**config.mk**
```make
export PLATFORM = ihp-sg13g2
export DESIGN_NAME = note_lane_scroller
export DESIGN_NICKNAME = d
export VERILOG_FILES = /design/src/rtl/note_lane_scroller.sv
export SDC_FILE = /design/constraint.sdc
export NUM_CORES = 1
export LEC_CHECK = 0
export CORE_ASPECT_RATIO = 0.7
export CORE_MARGIN = 30
export CORE_UTILIZATION = 50
export DETAILED_ROUTE_END_ITERATION = 8
export DONT_BUFFER_PORTS = 1
export PLACE_DENSITY = 0.73
export SLEW_MARGIN = 30
export SYNTH_ARGS = -nofsm -noshare
export SYNTH_HDL_FRONTEND = slang
export SYNTH_SLANG_ARGS = --single-unit
export TNS_END_PERCENT = 100
```
**constraint.sdc**
```tcl
create_clock -name vgaclk -period 2.8 [get_ports vgaclk]
set_clock_uncertainty 0.15 [all_clocks]
set_input_delay 0 -clock vgaclk [delete_from_list [all_inputs] [get_ports vgaclk]]
set_output_delay 0 -clock vgaclk [all_outputs]
set_load 0.005 [all_outputs]
```
**src/rtl/note_lane_scroller.sv**
```systemverilog
// Falling-note playfield: circular grid of note rows that scrolls downward on tick,
// with per-lane hit detection in the bottom window, score/combo tracking and a read port.
module note_lane_scroller #(
    parameter int unsigned LANES    = 5,
    parameter int unsigned ROWS     = 20,
    parameter int unsigned HIT_ROWS = 2,
    parameter int unsigned HIT_PTS  = 10,
    parameter int unsigned SCORE_W  = 16
) (
    input  logic                     vgaclk,
    input  logic                     reset,
    input  logic                     run,
    input  logic                     scroll_tick,
    input  logic [LANES-1:0]         new_row,
    input  logic [LANES-1:0]         btn,
    input  logic [$clog2(ROWS)-1:0]  rd_row,
    output logic [LANES-1:0]         rd_lanes,
    output logic [LANES-1:0]         hit_pulse,
    output logic                     miss_pulse,
    output logic [SCORE_W-1:0]       score,
    output logic [7:0]               combo
);

    localparam int unsigned RW = $clog2(ROWS);
    localparam logic [RW:0] ROWS_W = (RW+1)'(ROWS);
    localparam int unsigned SUM_W = SCORE_W + 36;
    localparam logic [SCORE_W-1:0] SCORE_MAX = '1;

    logic [LANES-1:0]   grid_q [ROWS];
    logic [LANES-1:0]   grid_d [ROWS];
    logic [RW-1:0]      head_q, head_d;
    logic [LANES-1:0]   btn_prev_q;
    logic [LANES-1:0]   rd_lanes_q, rd_lanes_d;
    logic [LANES-1:0]   hit_q, hit_d;
    logic               miss_q, miss_d;
    logic [SCORE_W-1:0] score_q, score_d;
    logic [7:0]         combo_q, combo_d;

    logic [LANES-1:0]   press;
    logic [3:0]         nhits;
    logic               found;
    logic [RW-1:0]      phys;
    logic [RW-1:0]      bot;
    logic [SUM_W-1:0]   score_sum;
    logic [8:0]         combo_sum;

    // Logical row r lives at physical (head + r) mod ROWS.
    function automatic logic [RW-1:0] phys_of(input logic [RW-1:0] head,
                                              input logic [RW-1:0] r);
        logic [RW:0] sum;
        sum = {1'b0, head} + {1'b0, r};
        if (sum >= ROWS_W) sum = sum - ROWS_W;
        return sum[RW-1:0];
    endfunction

    always_comb begin
        press      = btn & ~btn_prev_q;
        grid_d     = grid_q;
        head_d     = head_q;
        hit_d      = '0;
        miss_d     = 1'b0;
        found      = 1'b0;
        phys       = '0;
        bot        = '0;
        nhits      = '0;

        if (run) begin
            // Presses act on the pre-scroll grid, lowest note in the window first.
            for (int l = 0; l < int'(LANES); l++) begin
                if (press[l]) begin
                    found = 1'b0;
                    for (int k = 0; k < int'(HIT_ROWS); k++) begin
                        phys = phys_of(head_q, RW'(ROWS - 1 - k));
                        if (!found && grid_d[phys][l]) begin
                            grid_d[phys][l] = 1'b0;
                            found = 1'b1;
                        end
                    end
                    if (found) hit_d[l] = 1'b1;
                    else       miss_d   = 1'b1;
                end
            end

            // The old bottom row becomes the new head and receives new_row.
            if (scroll_tick) begin
                bot = phys_of(head_q, RW'(ROWS - 1));
                if (|grid_d[bot]) miss_d = 1'b1;
                grid_d[bot] = new_row;
                head_d      = bot;
            end
        end

        for (int l = 0; l < int'(LANES); l++) begin
            nhits = nhits + 4'(hit_d[l]);
        end

        score_sum = SUM_W'(score_q) + SUM_W'(nhits) * SUM_W'(HIT_PTS);
        if (score_sum > SUM_W'(SCORE_MAX)) score_d = SCORE_MAX;
        else                               score_d = score_sum[SCORE_W-1:0];

        combo_sum = {1'b0, combo_q} + 9'(nhits);
        if (miss_d)                   combo_d = 8'd0;
        else if (combo_sum > 9'd255)  combo_d = 8'd255;
        else                          combo_d = combo_sum[7:0];

        if ({1'b0, rd_row} < ROWS_W) rd_lanes_d = grid_q[phys_of(head_q, rd_row)];
        else                         rd_lanes_d = '0;
    end

    always_ff @(posedge vgaclk) begin
        if (reset) begin
            grid_q     <= '{default: '0};
            head_q     <= '0;
            btn_prev_q <= '1;
            rd_lanes_q <= '0;
            hit_q      <= '0;
            miss_q     <= 1'b0;
            score_q    <= '0;
            combo_q    <= '0;
        end else begin
            grid_q     <= grid_d;
            head_q     <= head_d;
            btn_prev_q <= btn;
            rd_lanes_q <= rd_lanes_d;
            hit_q      <= hit_d;
            miss_q     <= miss_d;
            score_q    <= score_d;
            combo_q    <= combo_d;
        end
    end

    assign rd_lanes   = rd_lanes_q;
    assign hit_pulse  = hit_q;
    assign miss_pulse = miss_q;
    assign score      = score_q;
    assign combo      = combo_q;

endmodule

```
; ---- Word-level counts from Yosys, hierarchy flattened
; Cells that the tools add are included.
[word_totals]
word_cells = 303
output_inout_bits = 35
regBits = 145
[classes]
n_mul = 1
addsub = 12
order_cmp = 29
n_reduce_logical = 25
bitwise = 35
muxes = 174
[op_table]
columns = cell, count
row1 = 2-to-1 mux 100 bit, 31
row2 = AND 100 bit, 10
row3 = inverter 100 bit, 10
row4 = binary-select mux 5 bit (select 5 bit), 12
row5 = demux 5 bit (select 5 bit), 11
row6 = 2-to-1 mux 5 bit, 38
row7 = bitwise mux 100 bit, 1
row8 = greater-or-equal comparator 6 bit (second input constant), 12
row9 = inverter 5 -> 6 bit, 12
row10 = < comparator 6 x 1 -> 1 bit (second input constant), 11
row11 = 2-to-1 mux 1 bit, 61
row12 = 2-to-1 mux 4 bit, 6
row13 = greater-or-equal comparator 6 x 5 -> 1 bit (second input constant), 3
row14 = 2-to-1 mux 3 bit, 6
row15 = adder 16 x 8 -> 17 bit, 1
row16 = > comparator 17 x 16 -> 1 bit (second input constant), 1
row17 = logical AND 1 bit, 16
row18 = 2-to-1 mux 16 bit, 1
row19 = subtractor 5 bit (second input constant), 3
row20 = adder 5 x 5 -> 6 bit (second input constant), 2
row21 = 2-to-1 mux 2 bit, 6
row22 = adder 8 x 4 -> 9 bit, 1
row23 = > comparator 9 x 8 -> 1 bit (second input constant), 1
row24 = 2-to-1 mux 8 bit, 1
row25 = other kinds (14), 19

; ---- Logic depth before layout (Yosys ltp)
; Gate-level depths: netlist (run 1).
[logic_depth]
word_depth = 85
mapped_depth = 26
mapped_depth_nobuf = 14

; ---- Worst setup path after synthesis (run 1)
; No wires, ideal clock.
[synth_path]
kind = reg2reg
from = register head_q[1]
to = register score_q[0] (netlist: score[0])
t_arrival_ns = 2.607
synth_period_minus_slack_ns = 2.887
setup_time_ns = 0.130
slack_ns = -0.087
path_stages_with_launch = 24
cell_sequence = dfrbpq_1 -> buf_8 -> buf_16 -> buf_16 -> buf_16 -> mux4_1 -> and2_1 -> or4_1 -> o21ai_1 -> buf_8 -> nand4_1 -> buf_4 -> and4_2 -> or3_2 -> buf_8 -> nand3_1 -> a22oi_1 -> buf_8 -> o21ai_1 -> o21ai_1 -> buf_4 -> or4_1 -> buf_8 -> o21ai_1
[synth_between]
elab_chain_cells = 82
[synth_rtl]
columns = element, line
row1 = from (decl), 31  ; logic [RW-1:0] head_q, head_d;
row2 = from (signal assigned), 113  ; head_q <= '0;
row3 = from (signal assigned), 122  ; head_q <= head_d;
row4 = adder 5 x 5 -> 6 bit, 51  ; sum = {1'b0, head} + {1'b0, r};
row5 = subtractor 5 bit or greater-or-equal comparator 6 x 5 -> 1 bit (tied branches), 52  ; if (sum >= ROWS_W) sum = sum - ROWS_W;
row6 = 2-to-1 mux 5 bit, 52
row7 = 2-to-1 mux 5 bit, 70  ; if (press[l]) begin
row8 = 2-to-1 mux 5 bit, 67  ; if (run) begin
row9 = inverter 5 -> 6 bit (not written as such), "74, 75"
row10 = greater-or-equal comparator 6 bit (not written as such) or < comparator 6 x 1 -> 1 bit (tied branches), 75  ; grid_d[phys][l] = 1'b0;
row11 = logical AND 1 bit (not written as such), 75
row12 = [66 not listed], --
row13 = 2-to-1 mux 1 bit, 79  ; if (found) hit_d[l] = 1'b1;
row14 = 2-to-1 mux 1 bit, 70
row15 = 2-to-1 mux 5 bit *, 67
row16 = adder 4 x 1 -> 4 bit *, 94  ; nhits = nhits + 4'(hit_d[l]);
row17 = multiplier 4 x 3 -> 7 bit *, 97  ; score_sum = SUM_W'(score_q) + SUM_W'(nhits) * SUM_W'(HIT_PTS);
row18 = adder 16 x 8 -> 17 bit *, 97
row19 = > comparator 17 x 16 -> 1 bit *, 98  ; if (score_sum > SUM_W'(SCORE_MAX)) score_d = SCORE_MAX;
row20 = 2-to-1 mux 16 bit *, 98
row21 = to (signal assigned), 127  ; score_q <= score_d;
row22 = to (decl), 36  ; logic [SCORE_W-1:0] score_q, score_d;
; Every way passes the cells marked *; elsewhere a longest branch is shown, timed or not. The select of a mux whose other input is x is not followed.
; A chain may end at the register's enable or synchronous reset.

; ---- Final worst setup path (run 1)
[layout_path]
from = register head_q[1]
to = register score_q[4] (netlist: score[4])
[layout_between]
elab_chain_cells = 82
[layout_rtl]
columns = element, line
row1 = adder 5 x 5 -> 6 bit, 51
row2 = subtractor 5 bit or greater-or-equal comparator 6 x 5 -> 1 bit (tied branches), 52
row3 = 2-to-1 mux 5 bit, 52
row4 = 2-to-1 mux 5 bit, 70
row5 = 2-to-1 mux 5 bit, 67
row6 = inverter 5 -> 6 bit (not written as such), "74, 75"
row7 = greater-or-equal comparator 6 bit (not written as such) or < comparator 6 x 1 -> 1 bit (tied branches), 75
row8 = logical AND 1 bit (not written as such), 75
row9 = [66 not listed], --
row10 = 2-to-1 mux 1 bit, 79
row11 = 2-to-1 mux 1 bit, 70
row12 = 2-to-1 mux 5 bit *, 67
row13 = adder 4 x 1 -> 4 bit *, 94
row14 = multiplier 4 x 3 -> 7 bit *, 97
row15 = adder 16 x 8 -> 17 bit *, 97
row16 = > comparator 17 x 16 -> 1 bit, 98
row17 = 2-to-1 mux 16 bit *, 98
; Marks and branches as above.

==> metrics, run 1 <==
status finished with violations; failing checks negative hold slack, max-fanout violations, negative setup slack; Slew @ Worst Pin 0.512 ns; Rel. slew slack 0.796; net load switching power 1.74 mW; switching portion of total power 0.244; PwrDens 219 mW/mm2; clk sink count 145; First-pass DRT Iterations 6; syn avg cell area 13.9 um2; crit-path most repeated cell o21ai_1; Final Cycle Share 1.25; Finished Layout Cells 2459; vias in the first global route 15700; Worst Path Required 2.90 ns; CP Cell Sequence buf_8 -> buf_1 -> mux4_1 -> and2_1 -> or4_1 -> o21ai_1 -> buf_2 -> nand4_1 -> buf_2 -> buf_1 -> a22oi_1 -> nor3_2 -> o21ai_1 -> buf_1 -> a21oi_1 -> o21ai_1 -> o21ai_1 -> buf_8 -> or4_1 -> o21ai_1; WL Metal2 34500 um; PnR Total Power 7.14 mW; worst-skew pair later-pin latency 0.39 ns; number of CTS-inserted buffers 49; Initial Util 0.509; GR Util All Layers 0.126; area grow syn2layout 29.1%; DP Wirelength 58100 um; fill count 2368; Chip Width 329 um; CP peak stage delay 0.32 ns; WL/cell 35.7 um; Critical Path AT 3.61 ns; Routed Antenna Nets 0; Max Cap Viol 0; final worst path period need 3.50 ns; CP Launch Type flip-flop; drc violations 0; DR WL Metal3 39300 um; Lkg Pwr 1320 nW; CP Capture Type flip-flop; hold_ws -0.0850 ns; number of antenna violations at the first check in global routing 0; sequential share of power 0.410; Cell Rows 49; worst vdd ir 4.70 mV; worst hold endpoint grid_q[62]$_SDFFE_PP0P_; Netlist cell types 43; first-pass GRT wire length 118000 um; Slew Limit Fails 0; Hold Violations, Final 7; WL final 87800 um; core area 0.0496 mm2; min-delay src run; worst reg2reg endpoint score[4]$_SDFF_PP0_; placer congestion estimate 0.640; Comb pwr share 0.232; Clock Power Share 0.358; FMAX 285 MHz; Clock Tree Root buf_8; # Taps 0; Ports 54; register area share after synthesis 0.281; DRT iter0 DRCs 2171; ratio of cells with drive above 1 in the final layout 0.117; Crit Path Class reg -> reg; Setup WS post-layout -0.704 ns; Sequential Area 0.00711 mm2; total die area 0.0815 mm2; Reg clk slew, reported paths 0.03 ns; Die H 248 um; reg2reg start head_q[1]$_SDFFE_PP0P_; worst-path fanout max 7; via count of the routed design 17700; max-fanout violation count 5; fin util 0.657; dpl cells 2151; reg2reg setup slack -0.70 ns; Worst R2R Path Depth 20; ANT cells 0; Setup violations, final 27; H-Tree Level Count 5; #FFs+latches synth 145; CTS tree built; hold depth 4; critical path's slowest cell mux4_1; Vias/cell 7.20; largest net degree at the start of global routing 122; Pint 5.39 mW; Port Buffers 0; Synth Flop Type dfrbpq_1; area of the multi-input gates 0.0150 mm2; Cells after Synth 1820; RSZ-0062 raised after global routing true; fin nets 2465; maximum clock path buffer count 3; yosys warns 1; gr ovfl total 0; Post-Syn Area 0.0252 mm2; Worst Hold Class in -> reg; Metal4 wire length 11500 um
## placed cells by master, fill, tap and decap left out, types with 30 or more instances in the layout
cell type        n
buf_1          490
inv_1           46
mux2_1          30
and2_1          71
a21oi_1        190
nor2_1         197
dlygate4sd3_1  102
buf_2           98
o21ai_1        237
buf_8           72
nand3_1         45
tiehi          145
mux4_1          76
a22oi_1         65
dfrbpq_1       142
nand2_1        126
## worst max path at each step
stage,from,end,slack (ns),depth (start not counted)
final,head_q[1]$_SDFFE_PP0P_,score[4]$_SDFF_PP0_,-0.70,20
after floorplan,head_q[1]$_SDFFE_PP0P_,score[0]$_SDFFE_PP0N_,-0.03,24
after detailed placement,head_q[0]$_SDFFE_PP0P_,score[4]$_SDFF_PP0_,-0.63,21
after CTS,head_q[1]$_SDFFE_PP0P_,score[4]$_SDFF_PP0_,-0.32,22
after global routing,head_q[1]$_SDFFE_PP0P_,score[5]$_SDFF_PP0_,-0.80,20
after global placement,head_q[1]$_SDFFE_PP0P_,score[0]$_SDFFE_PP0N_,-0.38,18
## area by class of cell
class,count,share of cell area
multi-input cells,1320,0.459
repair buffers,752,0.236
flip-flops and latches,145,0.218
clock buffers,49,0.0461
tie cells,145,0.0323
inverters,33,0.00562
clock inverters,15,0.00251
## cell families after synthesis
family                    Yosys count  share of synthesized area
AOI/OAI and AO/OA                 556                      0.214
xor gates and xnor gates           27                     0.0155
buffers and inverters             354                      0.134
DFF                               145                      0.281
muxes                             107                      0.137
other                               1                   0.000288
and+or+nand+nor                   630                      0.218
## critical path: cells and delay by family (launching register included)
family                 cells  cell delay [ns]
and+or+nand+nor            5             0.77
DFF                        1             0.22
muxes                      1             0.32
buffers and inverters      7             0.96
AOI/OAI and AO/OA          7             0.93
## routing by layer
layer	up-vias	global-route usage	share of wire
Metal1	7629	-	-
Metal2	8076	0.278	0.39
Metal3	1802	0.213	0.45
Metal4	193	0.0106	0.13
Metal5	-	0.00909	0.028
## metrics by stage
step           worst slack (ns)  setup TNS [ns]  cell area [um2]
6_report                 -0.704          -15.00            32600
5_1_grt                  -0.797          -18.33            32600
4_1_cts                  -0.321           -6.56            31800
3_5_place_dp             -0.634          -14.72            27400
3_3_place_gp             -0.380           -7.80            27400
2_1_floorplan           -0.0324          -0.192            26300
## cell usage after synthesis, types with 12 or more instances
master | number | share of area
buf_1 | 241 | 0.069
o21ai_1 | 237 | 0.085
nor2_1 | 206 | 0.059
a21oi_1 | 202 | 0.073
dfrbpq_1 | 145 | 0.28
nand2_1 | 128 | 0.037
mux4_1 | 76 | 0.11
and2_1 | 75 | 0.027
a22oi_1 | 65 | 0.028
nand3_1 | 45 | 0.016
inv_1 | 31 | 0.0067
mux2_1 | 31 | 0.022
buf_2 | 28 | 0.010
nor2b_1 | 27 | 0.0097
buf_4 | 26 | 0.015
a21o_1 | 24 | 0.012
nor3_1 | 23 | 0.0083
xnor2_1 | 23 | 0.013
nand2b_1 | 21 | 0.0075
a221oi_1 | 20 | 0.012
and3_1 | 20 | 0.010
buf_8 | 17 | 0.016
nand4_1 | 15 | 0.0065
or2_1 | 12 | 0.0043
## sequential cells by signal, summed over array words and instances, names as in the netlist
signal,cells
btn_prev_q,5
hit_pulse,5
head_q,5
combo,8
grid_q,100
rd_lanes,5
miss_pulse,1
score,16
## timing repair
item | CTS | global route
gates resized for setup | 57 | 79
endpoints found under the setup margin | 30 | 83
hold buffers | 120 | 14
pin swaps | 54 | 92
cloned | 0 | 0
setup buffers | 76 | 64
endpoints found under the hold margin | 138 | 51
## power groups by stage
| stage | Combinational, mW | Sequential, mW | Clock [mW] |
|---|---|---|---|
| 3_3_place_gp | 1.28 | 2.94 | 0 |
| 2_1_floorplan | 1.01 | 2.91 | 0 |
| 6_report | 1.65 | 2.93 | 2.55 |
| 4_1_cts | 1.45 | 2.93 | 2.54 |
| 3_5_place_dp | 1.31 | 2.95 | 0 |
| 5_1_grt | 1.71 | 2.93 | 2.64 |
No activity file was read; power rests on OpenSTA's default activity.
==> run 2: changes to the inputs <==
--- a/config.mk
+++ b/config.mk
@@ -10,6 +10,7 @@
 export CORE_UTILIZATION = 50
 export DETAILED_ROUTE_END_ITERATION = 8
 export DONT_BUFFER_PORTS = 1
+export MAX_ROUTING_LAYER = Metal4
 export PLACE_DENSITY = 0.73
 export SLEW_MARGIN = 30
 export SYNTH_ARGS = -nofsm -noshare
==> run 2 against run 1 <==
The run still ends with negative hold slack, max-fanout violations, negative setup slack unresolved. Via count shrank 1.2%. Non-clock buffer count down 5. Clock-buffer cell count did not move. Combinational power is essentially flat. Die area is the same. Sequential share of layout area is 0.16 points higher. Critical path depth increased by 2. Core utilization is 0.49 points lower. Worst hold slack gained 0.0090 ns.
==> metrics, run 2 (synthesis gave the netlist of run 1 again) <==
status finished with violations; failing checks negative hold slack, max-fanout violations, negative setup slack; Clock Tree Root buf_8; largest net degree at the start of global routing 122; drc violations 0; Reg clk slew, reported paths 0.03 ns; Initial Util 0.509; Die H 248 um; number of antenna violations at the first check in global routing 1; Crit Path Class reg -> reg; number of CTS-inserted buffers 49; # Taps 0; CP Launch Type flip-flop; RSZ-0062 raised after global routing true; Chip Width 329 um; Lkg Pwr 1330 nW; Rel. slew slack 0.624; H-Tree Level Count 5; Port Buffers 0; clk sink count 145; most frequent cells in the layout buf_1, o21ai_1, nor2_1; hold_ws -0.0760 ns; min-delay src run; max-fanout violation count 5; WL/cell 35.5 um; CP Capture Type flip-flop; placer congestion estimate 0.829; DP Wirelength 58100 um; dpl cell area 0.0274 mm2; ratio of cells with drive above 1 in the final layout 0.116; WL final 87100 um; core area 0.0496 mm2; Final Cycle Share 1.25; PnR Total Power 7.14 mW; Max Cap Viol 0; CTS tree built; setup TNS -16.00 ns; Worst Path Required 2.90 ns; Slew Limit Fails 0; worst-skew pair later-pin latency 0.39 ns; vias in the first global route 15700; first-pass GRT wire length 119000 um; FMAX 285 MHz; Setup violations, final 30; Critical Path AT 3.61 ns; WL Metal2 34000 um; total die area 0.0815 mm2; worst vdd ir 6.96 mV; DR WL Metal3 41300 um; final worst path period need 3.51 ns; commonest non-fill, non-tap cell in the layout buf_1; Worst Hold Class in -> reg; area grow syn2layout 28.2%; Placement Setup Slack -0.634 ns; reg2reg start head_q[1]$_SDFFE_PP0P_; Ports 54; Finished Cell Area 0.0323 mm2; gr ovfl total 0; maximum clock path buffer count 3; fin nets 2460; PwrDens 221 mW/mm2; DRT iter0 DRCs 2428; Vias/cell 7.13; Hold Violations, Final 6; ANT cells 0; First-pass DRT Iterations 8; Setup WS post-layout -0.707 ns; worst-path fanout max 8; Metal4 wire length 11800 um; CP startpoint head_q[1]$_SDFFE_PP0P_; max reg flops 100; Routed Antenna Nets 0; via count of the routed design 17500; Cell Rows 49; Biggest register grid_q; GR Util All Layers 0.174; Slew @ Worst Pin 0.943 ns
[run 2: changes by cell type in the layout (fill, tap and decap cells not counted), sizes merged]
cell,delta
dlygate4sd3,-9
dlygate4sd2,-1
buf,+5
[run 2: per-stage QoR]
| stage | instances | utilization |
|---|---|---|
| final | 2454 | 0.652 |
| after global routing | 2454 | 0.652 |
| after CTS | 2408 | 0.641 |
| after detailed placement | 2151 | 0.552 |
| after global placement | 2150 | 0.552 |
| after floorplan | 1964 | - |
[run 2: what timing repair did]
item | CTS | global route
hold buffers | 120 | 13
setup buffers | 76 | 69
endpoints found under the setup margin | 30 | 90
pin swaps | 54 | 92
gates resized for setup | 57 | 75
hold endpoints to repair | 138 | 59
gates cloned | 0 | 0
[run 2: worst paths after layout]
check | endpoint | slack [ns] | cells after the start
worst max register to register | score[4]$_SDFF_PP0_ | -0.71 | 22
worst min register to register | score[9]$_SDFF_PP0_ | 0.19 | 2
worst min-delay path | grid_q[62]$_SDFFE_PP0P_ | -0.08 | 3
worst max-delay path | score[4]$_SDFF_PP0_ | -0.71 | 22
[run 2: power breakdown]
part	switching (mW)	internal [mW]
Combinational	0.871	0.786
Sequential	0.0512	2.88
Clock	0.843	1.71
Total	1.77	5.37
[run 2: area by class of cell]
type / count / area, um2
multi-input combinational: 1320 / 15000
clock inverter: 15 / 81.6
fill: 2359 / 17300
sequential: 145 / 7110
timing repair buffer: 747 / 7440
tie: 145 / 1050
inverter: 33 / 185
clock buffer: 49 / 1500
[run 2: routing by layer]
metal | global-route usage | part of all wire
Metal3 | 0.222 | 0.47
Metal5 | - | 0
Metal4 | 0.00883 | 0.14
Metal2 | 0.281 | 0.39
[run 2: critical path, stage by stage (launching register included)]
cell	delay [ns]
dfrbpq_2	0.21
buf_16	0.10
buf_16	0.08
buf_1	0.09
and2_2	0.12
a22oi_1	0.10
buf_1	0.15
o21ai_1	0.13
nor4_2	0.13
buf_2	0.14
buf_1	0.09
nand3_1	0.18
nand3_1	0.12
buf_1	0.12
a22oi_1	0.12
o21ai_1	0.23
nand3_1	0.21
a21o_1	0.16
o21ai_1	0.16
o21ai_1	0.15
buf_8	0.12
or4_1	0.25
o21ai_1	0.07
